==> src/rtl/serial_pkg.sv <==
// serial_pkg: state encoding and timing helpers shared by the serial transmitter and receiver
package serial_pkg;
  typedef enum logic [1:0] {Ready, Transmit, Receive} t_serial_state;
  function automatic int timeout_limit(input int cycles, input int main_hz, input int serial_hz);
    return int'(longint'(cycles) * longint'(main_hz) / longint'(serial_hz));
  endfunction
endpackage

==> src/rtl/sync_edge.sv <==
// sync_edge: multi-stage synchroniser with a detector for transitions into EDGE_LEVEL
module sync_edge #(
  parameter int STAGES     = 2,
  parameter bit INACTIVE   = 1'b1,
  parameter bit EDGE_LEVEL = 1'b0
) (
  input  logic in_clk,
  input  logic in_rst,
  input  logic in_async,
  output logic out_sync,
  output logic out_edge
);
  logic [STAGES-1:0] sync_q;
  logic prev_q;
  // shift the asynchronous input through the chain and remember the last synchronised value
  always_ff @(posedge in_clk) begin
    if (in_rst) begin
      sync_q <= {STAGES{INACTIVE}};
      prev_q <= INACTIVE;
    end else begin
      sync_q <= {sync_q[STAGES-2:0], in_async};
      prev_q <= sync_q[STAGES-1];
    end
  end
  assign out_sync = sync_q[STAGES-1];
  assign out_edge = (out_sync == EDGE_LEVEL) && (prev_q != EDGE_LEVEL);
endmodule

==> src/rtl/deserial.sv <==
// deserial: oversampling serial-to-parallel receiver assembling BITS-bit words
module deserial
  import serial_pkg::*;
#(
  parameter int MAIN_CLK_HZ           = 50_000_000,
  parameter int SERIAL_CLK_HZ         = 10_000,
  parameter bit SERIAL_CLK_INACTIVE   = 1'b1,
  parameter bit SERIAL_DATA_INACTIVE  = 1'b1,
  parameter int BITS                  = 8,
  parameter bit LOWBIT_FIRST          = 1'b1,
  parameter int SYNC_STAGES           = 2,
  parameter int TIMEOUT_SERIAL_CYCLES = 2
) (
  input  logic            in_clk,
  input  logic            in_rst,
  input  logic            in_serial_clk,
  input  logic            in_serial,
  input  logic            in_enable,
  output logic [BITS-1:0] out_parallel,
  output logic            out_word_valid,
  output logic            out_busy,
  output logic            out_ready
);
  localparam int LIMIT = timeout_limit(TIMEOUT_SERIAL_CYCLES, MAIN_CLK_HZ, SERIAL_CLK_HZ);
  localparam int CTR_W = $clog2(BITS) + 1;
  localparam int TMO_W = $clog2(LIMIT + 1);
  t_serial_state state_q, state_d;
  logic [CTR_W-1:0] bit_ctr;
  logic [TMO_W-1:0] tmo;
  logic [BITS-1:0] shreg;
  logic done, sclk_edge, sdata, rx, take, last, expire;
  sync_edge #(.STAGES(SYNC_STAGES), .INACTIVE(SERIAL_CLK_INACTIVE), .EDGE_LEVEL(!SERIAL_CLK_INACTIVE)) u_clk (
    .in_clk(in_clk), .in_rst(in_rst), .in_async(in_serial_clk), .out_sync(), .out_edge(sclk_edge)
  );
  sync_edge #(.STAGES(SYNC_STAGES), .INACTIVE(SERIAL_DATA_INACTIVE), .EDGE_LEVEL(!SERIAL_DATA_INACTIVE)) u_data (
    .in_clk(in_clk), .in_rst(in_rst), .in_async(in_serial), .out_sync(sdata), .out_edge()
  );
  // next state and per-cycle decisions; disable beats a coincident edge
  always_comb begin
    state_d = in_enable ? Receive : Ready;
    rx      = (state_q == Receive) && in_enable;
    take    = rx && sclk_edge;
    last    = bit_ctr == CTR_W'(BITS - 1);
    expire  = tmo == TMO_W'(LIMIT);
  end
  // state register, shifter, bit/timeout counters and delayed word output
  always_ff @(posedge in_clk) begin
    if (in_rst) begin
      state_q        <= Ready;
      bit_ctr        <= '0;
      tmo            <= '0;
      shreg          <= '0;
      done           <= 1'b0;
      out_parallel   <= '0;
      out_word_valid <= 1'b0;
    end else begin
      state_q        <= state_d;
      done           <= take && last;
      out_word_valid <= done;
      out_parallel   <= done ? shreg : out_parallel;
      shreg          <= !take ? shreg : LOWBIT_FIRST ? {sdata, shreg[BITS-1:1]} : {shreg[BITS-2:0], sdata};
      bit_ctr        <= !rx ? '0 : take ? (last ? '0 : bit_ctr + CTR_W'(1)) : expire ? '0 : bit_ctr;
      tmo            <= (rx && bit_ctr != '0 && !take && !expire) ? tmo + TMO_W'(1) : '0;
    end
  end
  assign out_busy  = (state_q == Receive) && (bit_ctr != '0);
  assign out_ready = state_q == Ready;
endmodule
==> config.mk <==
export PLATFORM = asap7
export DESIGN_NAME = deserial
export DESIGN_NICKNAME = d
export VERILOG_FILES = /design/src/rtl/serial_pkg.sv /design/src/rtl/sync_edge.sv /design/src/rtl/deserial.sv
export SDC_FILE = /design/constraint.sdc
export NUM_CORES = 1
export LEC_CHECK = 0
export BUFFER_PORTS_ARGS = -buffer_cell BUFx3_ASAP7_75t_R
export CORE_MARGIN = 1
export CORE_UTILIZATION = 40
export CORNER = BC
export CTS_CLUSTER_DIAMETER = 25
export DETAILED_ROUTE_END_ITERATION = 12
export PLACE_DENSITY = 0.61
export SYNTH_ARGS = -nofsm -noshare
export SYNTH_HDL_FRONTEND = slang
export SYNTH_SLANG_ARGS = --single-unit
==> constraint.sdc <==
# times in ps, capacitances in fF
create_clock -name in_clk -period 290 [get_ports in_clk]
set_input_delay 43.5 -clock in_clk [delete_from_list [all_inputs] [get_ports in_clk]]
set_output_delay 43.5 -clock in_clk [all_outputs]
set_load 5 [all_outputs]
==> asap7_excerpts/config.mk <==
# From asap7/config.mk (excerpt)
# A value set with ?= is a default, which the design's own settings replace.
export DONT_USE_CELLS          = *x1p*_ASAP7* *xp*_ASAP7*
export DONT_USE_CELLS          += SDF* ICG*
export IO_PLACER_H             ?= M4
export IO_PLACER_V             ?= M5
export PLACE_DENSITY ?= 0.60
export MIN_ROUTING_LAYER       ?= M2
export MIN_CLK_ROUTING_LAYER   ?= M4
export MAX_ROUTING_LAYER       ?= M7
==> asap7_excerpts/tech.lef <==
# From asap7/lef/asap7_tech_1x_201209.lef (excerpt)
LAYER M1
  TYPE ROUTING ;
  DIRECTION VERTICAL ;
  PITCH 0.036 ;
  WIDTH 0.018 ;
END M1
LAYER M2
  TYPE ROUTING ;
  DIRECTION HORIZONTAL ;
  WIDTH 0.018 ;
  PITCH 0.045 0.036 ;
END M2
LAYER M3
  TYPE ROUTING ;
  DIRECTION VERTICAL ;
  PITCH 0.036 ;
  WIDTH 0.018 ;
END M3
LAYER M4
  TYPE ROUTING ;
  DIRECTION HORIZONTAL ;
  PITCH 0.048 ;
  WIDTH 0.024 ;
END M4
LAYER M5
  TYPE ROUTING ;
  DIRECTION VERTICAL ;
  PITCH 0.048 ;
  WIDTH 0.024 ;
END M5
LAYER M6
  TYPE ROUTING ;
  DIRECTION HORIZONTAL ;
  PITCH 0.064 ;
  WIDTH 0.032 ;
END M6
LAYER M7
  TYPE ROUTING ;
  DIRECTION VERTICAL ;
  PITCH 0.064 ;
  WIDTH 0.032 ;
  TYPE ROUTING ;
  DIRECTION VERTICAL ;
END M7
# From asap7/lef/asap7sc7p5t_28_R_1x_220121a.lef (excerpt)
SITE asap7sc7p5t
  CLASS CORE ;
  SIZE 0.054 BY 0.270 ;
END asap7sc7p5t
==> asap7_excerpts/setRC.tcl <==
# From asap7/setRC.tcl (excerpt)
# Resistance in kohm and capacitance in fF, per um of wire. Final timing uses extracted values instead.
set_layer_rc -layer M2 -resistance 4.62311E-02 -capacitance 1.84542E-01
set_layer_rc -layer M3 -resistance 3.63251E-02 -capacitance 1.53955E-01
set_layer_rc -layer M4 -resistance 2.03083E-02 -capacitance 1.89434E-01
set_layer_rc -layer M5 -resistance 1.93005E-02 -capacitance 1.71593E-01
set_layer_rc -layer M6 -resistance 1.18619E-02 -capacitance 1.76146E-01
set_layer_rc -layer M7 -resistance 1.25311E-02 -capacitance 1.47030E-01
set_wire_rc -signal -resistance 3.23151E-02 -capacitance 1.73323E-01
set_wire_rc -clock -resistance 5.13971E-02 -capacitance 1.44549E-01
==> asap7_excerpts/cells.lib <==
/* Parts of the Liberty data used for synthesis and timing (excerpt, values as in the source). It
   holds, for a selection of cell families, the type with the most total area after synthesis of the
   first run. It also covers part of the worst setup path after synthesis of the first run. Some of
   that path's arcs have their delay table, in full. All files have the units and conditions of the
   first. Everything else is left out. */
/* asap7/lib/NLDM/asap7sc7p5t_INVBUF_RVT_FF_nldm_220122.lib.gz */
library (asap7sc7p5t_INVBUF_RVT_FF_nldm_211120) {
  delay_model : table_lookup;
  capacitive_load_unit (1,ff);
  leakage_power_unit : "1pW";
  time_unit : "1ps";
  voltage_unit : "1V";
  nom_temperature : 0;
  nom_voltage : 0.77;
  operating_conditions (PVT_0P77V_0C) {
    process : 1;
    temperature : 0;
    voltage : 0.77;
  }
  lu_table_template (delay_template_7x7_x1) {
    variable_1 : input_net_transition;
    variable_2 : total_output_net_capacitance;
  }
  cell (BUFx6f_ASAP7_75t_R) {
    area : 0.1458;
    pin (Y) {
      direction : output;
      function : "A";
      timing () {
        related_pin : "A";
        timing_sense : positive_unate;
        timing_type : combinational;
        cell_fall (delay_template_7x7_x1) {
          index_1 ("5, 10, 20, 40, 80, 160, 320");
          index_2 ("2.88, 5.76, 11.52, 23.04, 46.08, 92.16, 184.32");
          values ( \
            "11.6621, 13.293, 16.0337, 20.8956, 30.1405, 48.369, 84.7359", \
            "13.3651, 14.9841, 17.745, 22.5971, 31.841, 50.0699, 86.4332", \
            "16.4406, 18.0847, 20.795, 25.6444, 34.9128, 53.1437, 89.5148", \
            "20.8547, 22.59, 25.426, 30.38, 39.6808, 57.9089, 94.2168", \
            "27.0463, 28.9333, 31.9833, 37.1106, 46.4456, 64.7215, 101.006", \
            "35.7222, 37.8226, 41.1084, 46.4533, 55.8543, 74.0139, 110.301", \
            "48.2373, 50.5824, 54.2681, 60.1279, 69.7688, 87.9994, 124.265" \
          );
        }
      }
    }
    pin (A) {
      direction : input;
      capacitance : 1.33316;
    }
  }
  cell (INVx1_ASAP7_75t_R) {
    area : 0.04374;
    leakage_power () {
      value : 32.6162;
    }
    pin (Y) {
      direction : output;
      function : "!A";
    }
    pin (A) {
      direction : input;
      capacitance : 0.683716;
    }
  }
}
/* asap7/lib/NLDM/asap7sc7p5t_OA_RVT_FF_nldm_211120.lib.gz */
library (asap7sc7p5t_OA_RVT_FF_nldm_211120) {
  cell (OA211x2_ASAP7_75t_R) {
    area : 0.11664;
    leakage_power () {
      value : 109.87;
    }
    pin (Y) {
      direction : output;
      function : "(A1 * B * C) + (A2 * B * C)";
    }
    pin (A1) {
      direction : input;
      capacitance : 0.541166;
    }
    pin (A2) {
      direction : input;
      capacitance : 0.570419;
    }
    pin (B) {
      direction : input;
      capacitance : 0.437017;
    }
    pin (C) {
      direction : input;
      capacitance : 0.447261;
    }
  }
}
/* asap7/lib/NLDM/asap7sc7p5t_SIMPLE_RVT_FF_nldm_211120.lib.gz */
library (asap7sc7p5t_SIMPLE_RVT_FF_nldm_250407) {
  lu_table_template (delay_template_7x7) {
    variable_1 : input_net_transition;
    variable_2 : total_output_net_capacitance;
  }
  cell (AND4x1_ASAP7_75t_R) {
    area : 0.10206;
    cell_leakage_power : 60.849;
    leakage_power () {
      value : 60.849;
    }
    pin (Y) {
      direction : output;
      function : "(A * B * C * D)";
    }
    pin (A) {
      direction : input;
      capacitance : 0.65759;
    }
    pin (B) {
      direction : input;
      capacitance : 0.613859;
    }
    pin (C) {
      direction : input;
      capacitance : 0.612111;
    }
    pin (D) {
      direction : input;
      capacitance : 0.630056;
    }
  }
  cell (NAND2x1_ASAP7_75t_R) {
    area : 0.08748;
    cell_leakage_power : 73.0228;
    leakage_power () {
      value : 73.0228;
    }
    pin (Y) {
      direction : output;
      function : "(!A) + (!B)";
    }
    pin (A) {
      direction : input;
      capacitance : 1.07898;
    }
    pin (B) {
      direction : input;
      capacitance : 1.08055;
    }
  }
  cell (XOR2x2_ASAP7_75t_R) {
    area : 0.16038;
    pin (Y) {
      direction : output;
      function : "(A * !B) + (!A * B)";
      timing () {
        related_pin : "B";
        timing_sense : non_unate;
        timing_type : combinational;
        cell_rise (delay_template_7x7) {
          index_1 ("5, 10, 20, 40, 80, 160, 320");
          index_2 ("1.44, 2.88, 5.76, 11.52, 23.04, 46.08, 92.16");
          values ( \
            "23.7563, 26.3745, 30.8549, 38.8895, 54.2573, 84.6917, 145.422", \
            "25.3921, 28.0178, 32.4869, 40.5247, 55.8974, 86.3347, 147.082", \
            "28.3523, 30.9757, 35.4471, 43.4804, 58.8523, 89.293, 150.045", \
            "32.7811, 35.3928, 39.8584, 47.8967, 63.2699, 93.7107, 154.458", \
            "39.2371, 41.8523, 46.3264, 54.3679, 69.7531, 100.177, 160.907", \
            "48.7828, 51.403, 55.8866, 63.9474, 79.327, 109.777, 170.522", \
            "63.5591, 66.2051, 70.6985, 78.7952, 94.2042, 124.651, 185.44" \
          );
        }
      }
    }
    pin (A) {
      direction : input;
      capacitance : 0.995826;
    }
    pin (B) {
      direction : input;
      capacitance : 1.08174;
    }
  }
}
/* asap7/lib/NLDM/asap7sc7p5t_SEQ_RVT_FF_nldm_220123.lib */
library (asap7sc7p5t_SEQ_RVT_FF_nldm_220123) {
  cell (DFFHQNx1_ASAP7_75t_R) {
    area : 0.2916;
    leakage_power () {
      value : 150.698;
    }
    pin (QN) {
      direction : output;
      function : "IQN";
    }
    pin (CLK) {
      direction : input;
      capacitance : 0.52201;
    }
    pin (D) {
      direction : input;
      capacitance : 0.62135;
    }
    ff (IQN,IQNN) {
      clocked_on : "CLK";
      next_state : "!D";
    }
  }
}
* Cells and area after synthesis of the first run, for the excerpt's cell types
** Instances and area
- DFFHQNx1 :: count 42, total area 12.247 µm²
- OA211x2 :: count 19, total area 2.216 µm²
- NAND2x1 :: count 24, total area 2.100 µm²
- INVx1 :: count 30, total area 1.312 µm²
- AND4x1 :: count 8, total area 0.816 µm²
- XOR2x2 :: count 4, total area 0.642 µm²
- BUFx6f :: count 2, total area 0.292 µm²
- types not in the excerpt (17) :: count 57, total area 5.482 µm²
- all cells :: count 186, total area 25.107 µm²

* Cell delays on the worst setup path before layout of the first run
Ideal clock, no wire load.
** Launch
- Path type :: reg2reg
- Launch clock arrival :: 0.0 ps
** Arcs
- DFFHQNx1 :: arc CLK to QN, edge in and out rise to fall, slew at the input 0.0 ps, output load 3.64 fF, cell delay 42.4 ps
- OR4x1 :: arc A to Y, edge in and out fall to fall, slew at the input 28.3 ps, output load 1.33 fF, cell delay 29.9 ps
- BUFx6f :: arc A to Y, edge in and out fall to fall, slew at the input 13.4 ps, output load 7.09 fF, cell delay 16.7 ps
- OR4x2 :: arc D to Y, edge in and out fall to fall, slew at the input 9.5 ps, output load 3.51 fF, cell delay 36.8 ps
- XOR2x2 :: arc B to Y, edge in and out fall to rise, slew at the input 17.8 ps, output load 0.65 fF, cell delay 26.2 ps
- AND3x1 :: arc C to Y, edge in and out rise to rise, slew at the input 6.9 ps, output load 0.62 fF, cell delay 17.0 ps
** At the end point
- Arrival :: 169.0 ps
- Data required time :: 274.7 ps
- Setup slack :: 105.7 ps

==> metrics.md, run 1 <==
| Metric | Value |
|---|---|
| Status | `finished clean` |
| Synth Warn # | `1` |
| Filler cells | `around 300` |
| Root Driver | `BUFx2` |
| CP Data Arrival Time | `229 ps` |
| Diode count | `0` |
| Die area | `98.4 um2` |
| Initial Util | `0.407` |
| DRT Pass-1 Iters | `2` |
| Max_slew headroom | `0.676` |
| Hold_sp | `in_rst` |
| Final Hold Fails | `0` |
| Setup CP Type | `flop to flop` |
| Pwr per Cell Area | `12,700 nW/um2` |
| Clk slew on worst S/H paths | `27 ps` |
| Routability cong. | `0.503` |
| Post_cts resized | `0` |
| Ys async rst share | `0` |
| CTS tree | `done` |
| Post-Syn Instances | `186` |
| FF+latch count, synth | `between 40 and 50` |
| Fraction of layout cells with a size suffix above 1 | `0.305` |
| PortBufs | `15` |
| CP max FO | `9` |
| Max cap viols | `0` |
| Routed len/inst | `1.38 um` |
| Total gr overflow | `0` |
| Final WS setup | `roughly 93 ps` |
| Sum Neg Setup Slack | `0 ps` |
| Ys flop type | `DFFHQNx1` |
| Synth unique cells | `24` |
| Req. time, crit path | `~320 ps` |
| CP startpoint kind | `flop` |
| Skew final | `3.76 ps` |
| RSZ-0062 raised after global routing | `no` |
| Cell area after layout | `28.1 um2` |
| Slew Viols, Final | `0` |
| Min cycle time layout | `197 ps` |
| Clock buffer depth | `2` |
| Worst slew pin tran | `104 ps` |
| Hold-fix buffer count after cts | `0` |
| Placed standard-cell area | `approximately 27 um2` |
| Vias per cell | `between 6 and 7` |
| Core area | `61.7 um2` |
| Worst path max stage delay | `51 ps` |
| Die width | `9.92 um` |
| Flop2flop setup slack | `93 ps` |
| Crit-path cells | `OR4x1, OR4x2, XOR2x2, AND3x1` |
| Largest net degree at the start of global routing | `22` |
| Final period util | `0.680` |
| Drc violations | `0` |
| DPL Wire Length | `256 um` |
| Initial DRC count | `46` |
| Worst IR Drop VDD | `2.82 mV` |
| Mapped cell area | `25.1 um2` |
| Avg Inst Size Synth | `0.135 um2` |
| Worst Hold Path EP | `out_word_valid` |
| I/O pin cnt | `16` |
| Hold path depth | `2` |
| Syn nets | `191` |
| First-pass GRT wire length | `596 um` |
| Fmax | `5070 MHz` |
| Layout area overhead | `11.9%` |
| Hold WC Path Type | `input port to flop` |
| Overall global routing resource usage | `0.0466` |
| Worst-Skew Late Latency | `between 30 and 40 ps` |
| FF-to-FF path depth | `4` |
| Clock Sinks | `between 40 and 50` |
| Row count | `29` |
| Worst flop-to-flop path endpoint | `tmo[7]` |
| Vias in the first global route | `1,431` |
| Detail Route Antenna Nets | `0` |
| Final Power | `358 uW` |
| CP Capture Type | `flop` |
| Die height | `9.92 um` |
| Setup Buffers After CTS | `0` |
| R2R Path Start | `tmo[0]` |
| Sequential share of the synthesized area | `0.488` |
| CTS H-Tree Depth | `2` |
| Nets | `204` |
| Static Leak | `0.0172 uW` |
| CTS Buf Count | `5` |
| Worst path slowest cell | `DFFHQNx1` |
| Dpl ws | `91.8 ps` |
| Final WL | `356 um` |
| Endpoints failing setup | `0` |
| Via count | `1,568` |
==> worst max-delay path by stage <==
| stage | start | depth (start not counted) | end |
|---|---|---|---|
| 3_5_place_dp | in_enable | 6 | bit_ctr[1] |
| 6_report | tmo[0] | 4 | tmo[7] |
| 2_1_floorplan | tmo[0] | 5 | tmo[7] |
| 3_3_place_gp | in_enable | 6 | bit_ctr[3] |
| 4_1_cts | bit_ctr[0] | 3 | out_busy |
| 5_1_grt | tmo[0] | 4 | tmo[7] |
==> Yosys cell counts, types with 3 or more instances <==
cell,n,share of area
AND4x2,3,0.014
XOR2x2,4,0.026
NOR2x1,4,0.014
NAND2x1,24,0.084
OR3x1,8,0.028
AND3x1,7,0.024
OA211x2,19,0.088
DFFHQNx1,42,0.49
BUFx2,7,0.020
AND4x1,8,0.033
INVx1,30,0.052
OAI21x1,6,0.028
AO21x1,3,0.010
OR4x1,6,0.024
OR2x2,3,0.010
==> routing by layer <==
layer | global-route usage | up-vias | routed length [um]
M1 | - | 649 | -
M2 | 0.0985 | 827 | 144
M3 | 0.0911 | 76 | 172
M4 | 0.0203 | 16 | 28
M5 | 0.0177 | 0 | 11
M6 | 0 | 0 | 0
M7 | 0 | - | 0
==> layout make-up <==
class | count | area, um2 | share of cell area
inverters | 31 | 1.37 | 0.0488
well taps | 58 | 1.69 | 0.0602
repair buffers | 16 | 1.40 | 0.0498
clock buffers | 8 | 0.787 | 0.0280
multi-input cells | 103 | 10.6 | 0.377
flip-flops and latches | 42 | 12.2 | 0.436
==> stage by stage <==
step                      cells  hold WS (ps)  utilization
after floorplan             186          30.4            -
after global placement      250          30.6        0.442
after detailed placement    250          30.9        0.442
after CTS                   258          9.11        0.455
after global routing        258          7.31        0.455
final                       258          10.1        0.455
==> critical path: cells and delay by family (launching register included) <==
kind	cells	cell delay [ps]
DFF	1	51
xor gates and xnor gates	1	27
and+or+nand+nor	3	109
==> cells in the final DEF, fill, tap and decap left out <==
cell      count
AND2x2        2
AND3x1        7
AND4x1        8
AND4x2        3
AO21x1        3
BUFx12        1
BUFx2         6
BUFx3        16
BUFx4f        1
DFFHQNx1     42
INVx1        30
INVx2         1
NAND2x1      24
NOR2x1        4
OA211x2      19
OA21x2        1
OA31x2        1
OAI21x1       6
OR2x2         3
OR3x1         8
OR3x4         1
OR4x1         6
OR4x2         2
OR5x1         1
XOR2x2        4
==> state kept, by name, summed over array words and instances, names as in the netlist <==
signal	flops
done	1
u_clk.prev_q	1
bit_ctr	4
u_clk.sync_q	2
out_word_valid	1
state_q	1
out_parallel	8
shreg	8
u_data.sync_q	2
tmo	14
==> cells by family after synthesis <==
group           after synthesis  share of synthesized area
simple gates                 69                      0.257
buf+inv                      41                     0.0900
compound gates               30                      0.139
flops                        42                      0.488
xor+xnor                      4                     0.0256
==> power breakdown <==
group / switching, uW / internal (uW) / leakage [uW] / total [uW]
clock: 69.3 / 59.3 / 0.000576 / 129
combinational: 5.30 / 4.17 / 0.00984 / 9.47
sequential: 1.40 / 219 / 0.00677 / 220
(Power assumes the default switching activity.)
==> inputs of run 2 (changes only) <==
Settings changed: PLACE_DENSITY 0.61 to 0.63.
Clock period 290 ps to 180 ps, I/O delays scaled along.
==> run 2 against run 1 <==
Compared with the run above:
- clock power up 37%
- sequential share of layout area down 2.4 points
- sequential cell count unchanged
- sequential power up 61%
- global-route usage up 0.10 points
- non-clock buffer count up 21
- worst hold slack worse by 4.2 ps
- clock skew down 0.44 ps
- critical path depth down 1
- via count up 3.8%
- critical endpoint is now out_busy
- largest power group unchanged
==> metrics.md, run 2 (synthesis gave the netlist of run 1 again) <==
| Metric | Value |
|---|---|
| Die width | `9.92 um (unchanged)` |
| Cells after DPL | `267 (+6.8%)` |
| Final Hold Fails | `0 (unchanged)` |
| Die area | `98.4 um2 (unchanged)` |
| Layout Cells excl Fill | `279 (+8.1%)` |
| Biggest regs | `tmo (14), out_parallel (8), shreg (8)` |
| Diode count | `0 (unchanged)` |
| Worst IR Drop VDD | `3.83 mV (+36%)` |
| CP startpoint kind | `flop` |
| Fmax | `5780 MHz` |
| Final WS setup | `6.86 ps (-86.0 ps)` |
| Largest net degree at the start of global routing | `21 (-4.5%)` |
| Status | `finished clean` |
| Worst slew pin tran | `70.5 ps (-33.2 ps)` |
| M3 wire length | `167 um (-2.9%)` |
| Final Power | `550 uW (+54%)` |
| Overall global routing resource usage | `0.0476 (+0.00103)` |
| Clk slew on worst S/H paths | `29 ps (about the same)` |
| Post_cts resized | `0 (unchanged)` |
| Most common cell after layout, fill and taps aside | `DFFHQNx1` |
| Vias in the first global route | `1,491 (+4.2%)` |
| Biggest register | `tmo` |
| CP max FO | `3 (-6)` |
| Final period util | `0.962` |
| CTS tree | `done` |
| M2 WL | `164 um (+14%)` |
| Worst-Skew Late Latency | `40 ps (about the same)` |
| Static Leak | `0.0197 uW (+15%)` |
| Fraction of layout cells with a size suffix above 1 | `0.371 (+0.0660)` |
| Setup CP Type | `flop to primary output` |
| RSZ-0062 raised after global routing | `no` |
| Min cycle time layout | `around 170 ps` |
| Layout area overhead | `18.3%` |
| CTS H-Tree Depth | `2 (unchanged)` |
| Worst path slowest cell | `DFFHQNx1` |
| I/O pin cnt | `16 (unchanged)` |
| Endpoints failing setup | `0 (unchanged)` |
| Row count | `29 (unchanged)` |
| Clock Sinks | `42 (unchanged)` |
| Detail Route Antenna Nets | `0 (unchanged)` |
| Routability cong. | `0.518 (+3.1%)` |
| Worst path max stage delay | `48 ps (-4 ps)` |
| Via count | `1,628 (+3.8%)` |
| Max_slew headroom | `0.780 (+0.104)` |
| Root Driver | `BUFx2` |
| Final WL | `359 um (+0.84%)` |
| PortBufs | `15 (unchanged)` |
| Core area | `61.7 um2 (unchanged)` |
| Initial DRC count | `14 (-70%)` |
| Pwr per Cell Area | `18,500 nW/um2 (+45%)` |
| Tightest hold margin | `5.86 ps (-4.19 ps)` |
| Sum Neg Setup Slack | `0 ps (unchanged)` |
| Nets | `225 (+10%)` |
| Initial Util | `0.407 (unchanged)` |
| Req. time, crit path | `153 ps (-169 ps)` |
| Max FFs per register | `14 (unchanged)` |
| Hold WC Path Type | `input port to flop` |
| Total gr overflow | `0 (unchanged)` |
| DRT Pass-1 Iters | `3 (+1)` |
| CP Data Arrival Time | `146 ps (-83 ps)` |
| Worst Path Buf+Inv | `1 (+1)` |
| Crit-path cells | `AND4x1, NOR2x1, BUFx3` |
| Setup Buffers After CTS | `0 (unchanged)` |
| Clock buffer depth | `2 (unchanged)` |
| DPL Wire Length | `250 um (-2.6%)` |
| CP top delay family | `flip-flops` |
| CTS Buf Count | `5 (unchanged)` |
| CP Capture Type | `primary output` |
| Routed len/inst | `1.29 um (-6.7%)` |
| Slew Viols, Final | `0 (unchanged)` |
| Vias per cell | `5.84 (-4.0%)` |
| Dpl ws | `6.59 ps (-85.2 ps)` |
| M4 Routed Length | `18 um (-36%)` |
| First-pass GRT wire length | `609 um (+2.2%)` |
| Die height | `9.92 um (unchanged)` |
| Max cap viols | `0 (unchanged)` |
| Commonest non-fill, non-tap cells in the layout | `42 x DFFHQNx1, 33 x BUFx3, 30 x INVx1` |
| Drc violations | `0 (unchanged)` |
| Skew final | `3.32 ps (-0.440 ps)` |
[run 2: cell types whose count changed in the layout (fill, tap and decap cells not counted)]
cell,previous run,this run
BUFx2,6,9
INVx3,0,2
BUFx3,16,33
BUFx12,1,0
[run 2: layout make-up]
type                       instances  area (um2)
sequential                        42        12.2
clock buffer                       6       0.481
tap                               58        1.69
clock inverter                     2       0.146
multi-input combinational        103        10.6
timing repair buffer              37        3.18
inverter                          31        1.37
fill                             322        32.0
[run 2: worst paths after layout]
kind                         from               to  slack [ps]  cells after the start
setup reg to reg           tmo[2]          tmo[10]           7                      5
setup / recovery       bit_ctr[1]         out_busy           7                      3
hold / removal             in_rst   out_word_valid           6                      3
hold reg to reg   u_clk.sync_q[0]  u_clk.sync_q[1]          29                      1
[run 2: per-stage QoR]
step | instance area (um2) | utilization
after global routing | 29.7 | 0.481
after detailed placement | 28.8 | 0.466
after floorplan | 25.1 | -
final | 29.7 | 0.481
after global placement | 28.8 | 0.466
after CTS | 29.7 | 0.481
[run 2: repair_timing]
action	in CTS	in global routing
hold buffers	4	0
endpoints found under the setup margin	0	0
endpoints found under the hold margin	4	0
[run 2: where the power goes]
group | internal (uW) | switching, uW
logic | 8.85 | 9.19
clock network | 57.5 | 120
registers | 352 | 2.27
total | 418 | 131
[run 2: tightest hold or removal path, cell delays in order]
cell and delay (ps):
BUFx2 10, BUFx3 14, NOR2x1 7
[run 2: per-layer routing]
layer,GRT usage,share of wire,up-vias
M1,-,-,691
M2,0.107,0.46,872
M3,0.0898,0.47,49
M4,0.0186,0.050,16
M5,0.0177,0.025,0
M6,0,0,0
M7,0,0,-
==> inputs of run 3 (changes only) <==
Settings changed: CORE_MARGIN 1 to 0.5, GPL_TIMING_DRIVEN set to 0.
==> run 3 against run 2 <==
Compared with the run above:
- clock skew rose by 0.58 ps
- fmax fell by 2.6%
- non-clock buffer count rose by 6
- largest cell class unchanged
- critical endpoint is now tmo[7]
- critical path depth rose by 2
==> metrics.md, run 3 (synthesis gave the netlist of run 1 again) <==
| Metric | Value |
|---|---|
| Drc violations | `0 (unchanged)` |
| CP startpoint kind | `flop` |
| Die width | `8.92 um (-10%)` |
| Overall global routing resource usage | `0.0623 (+0.0147)` |
| Biggest register | `tmo` |
| Crit-path cells | `OR4x1, BUFx6f, OR4x2, XOR2x2, AND3x1` |
| CP max FO | `9 (+6)` |
| Dpl ws | `-8.24 ps (-14.8 ps)` |
| Die height | `8.92 um (-10%)` |
| Commonest non-fill, non-tap cells in the layout | `38 x DFFHQNx1, 30 x INVx1, 30 x BUFx3` |
| Worst path max stage delay | `46 ps (-2 ps)` |
| Via count | `1,624 (-0.25%)` |
| Nets | `231 (+2.7%)` |
| PortBufs | `15 (unchanged)` |
| Max cap viols | `0 (unchanged)` |
| Worst Path Buf+Inv | `1 (unchanged)` |
| Max_slew headroom | `0.877 (+0.0969)` |
| DRT Pass-1 Iters | `3 (unchanged)` |
| Worst path slowest cell | `DFFHQNx1` |
| M2 WL | `160 um (-2.4%)` |
| Core area | `61.3 um2 (-0.68%)` |
| Min cycle time layout | `178 ps (+4.63 ps)` |
| CTS H-Tree Depth | `2 (unchanged)` |
| Cell area after layout | `30.3 um2 (+2.1%)` |
| Fraction of layout cells with a size suffix above 1 | `0.410 (+0.0387)` |
| Initial DRC count | `24 (+10)` |
| Status | `finished clean` |
| Slew Viols, Final | `0 (unchanged)` |
| Uppermost layer routed | `M5` |
| CTS tree | `done` |
| Placed standard-cell area | `28.1 um2 (-2.4%)` |
| RSZ-0062 raised after global routing | `yes` |
| Layout area overhead | `20.8%` |
| Initial Util | `0.410 (+0.00281)` |
| CP Capture Type | `flop` |
| Row count | `29 (unchanged)` |
| Setup CP Type | `flop to flop` |
| Final WS setup | `2.23 ps (-4.63 ps)` |
| Largest net degree at the start of global routing | `14 (-33%)` |
| CP top delay family | `simple AND/OR/NAND/NOR gates` |
| M4 Routed Length | `22 um (+22%)` |
| Clk slew on worst S/H paths | `30 ps (about the same)` |
| First-pass GRT wire length | `617 um (+1.3%)` |
| Fmax | `5630 MHz (-2.6%)` |
| Final core utilization | `0.495 (+0.0133)` |
| Biggest regs | `tmo (14), out_parallel (8), shreg (8)` |
| Vias per cell | `5.70 (-2.3%)` |
| Worst-Skew Late Latency | `40 ps (about the same)` |
| Clock buffer depth | `2 (unchanged)` |
| Clock Sinks | `42 (unchanged)` |
| Pwr per Cell Area | `18,200 nW/um2 (-1.7%)` |
| Flop2flop setup slack | `2 ps (-5 ps)` |
| M3 wire length | `175 um (+4.8%)` |
| Endpoints failing setup | `0 (unchanged)` |
| Root Driver | `BUFx2` |
| Final period util | `0.988 (+0.0257)` |
| Diode count | `0 (unchanged)` |
| Skew final | `3.90 ps (+0.584 ps)` |
| Detail Route Antenna Nets | `0 (unchanged)` |
| Most common cell after layout, fill and taps aside | `DFFHQNx1` |
| Routed len/inst | `1.29 um (+0.35%)` |
| I/O pin cnt | `16 (unchanged)` |
| Worst IR Drop VDD | `3.68 mV (-3.8%)` |
| Total gr overflow | `0 (unchanged)` |
| Routability cong. | `0.513 (-1.1%)` |
| Final Power | `551 uW (+0.28%)` |
| DPL Wire Length | `244 um (-2.4%)` |
| Static Leak | `0.0206 uW (+4.4%)` |
| Max FFs per register | `14 (unchanged)` |
| Worst slew pin tran | `39.5 ps (-31.0 ps)` |
| Vias in the first global route | `1,506 (+1.0%)` |
| Hold WC Path Type | `input port to flop` |
| Final Hold Fails | `0 (unchanged)` |
| Req. time, crit path | `211 ps (+58 ps)` |
| Final WL | `368 um (+2.5%)` |
| CP Data Arrival Time | `209 ps (+63 ps)` |
| CTS Buf Count | `5 (unchanged)` |
| Die area | `79.6 um2 (-19%)` |
-- run 3: cell types whose count changed in the layout (fill, tap and decap cells not counted) --
cell / previous run / this run
BUFx2: 9 / 16
BUFx3: 33 / 30
BUFx6f: 0 / 2
DFFHQNx1: 42 / 38
DFFHQNx2: 0 / 4
OR3x1: 8 / 7
OR3x2: 0 / 1
-- run 3: path summary, 6_finish.rpt --
check / endpoint / depth (start not counted) / from
setup / recovery: tmo[7] / 5 / tmo[2]
hold / removal: out_word_valid / 3 / in_rst
setup reg to reg: tmo[7] / 5 / tmo[2]
hold reg to reg: u_clk.sync_q[1] / 1 / u_clk.sync_q[0]
-- run 3: power breakdown --
group	total [uW]	internal, uW	leakage (uW)	switching (uW)
Clock	177	57.4	0.000402	120
Sequential	354	352	0.00695	2.17
Combinational	19.9	10.1	0.0133	9.76
Total	551	420	0.0206	132
-- run 3: repair_timing --
| action | 4_1_cts | 5_1_grt |
|---|---|---|
| setup buffers | 3 | 11 |
| hold buffers | 4 | 0 |
| pin swaps | 0 | 3 |
| resized for setup | 2 | 3 |
| endpoints found under the hold margin | 4 | 0 |
| endpoints found under the setup margin | 4 | 7 |
-- run 3: final cells by class --
class                      instances  area [um2]
fill                             331        31.0
sequential                        42        12.3
multi-input combinational        103        10.6
timing repair buffer              33        2.83
tap                               58        1.69
inverter                          31        1.37
buffer                            10       0.889
clock buffer                       6       0.481
clock inverter                     2       0.146
-- run 3: metrics by stage --
stage,setup TNS (ps),cells,hold slack [ps]
floorplan,-3.45,186,22.2
global placement,-15.5,259,30.8
detailed placement,-14.9,259,30.9
CTS,0,274,3.26
global route,-1.20,285,2.48
finish,0,285,4.09
-- run 3: layer usage --
metal / vias to the layer above / GRT usage
M4: 16 / 0.0205
M5: 0 / 0.0230
M3: 59 / 0.117
M6: 0 / 0
M1: 703 / -
M7: - / 0
M2: 846 / 0.144
-- run 3: worst register-to-register path: stages (launching register included) --
cell and delay (ps):
DFFHQNx1 46, OR4x1 30, BUFx6f 16, OR4x2 35, XOR2x2 26, AND3x1 17
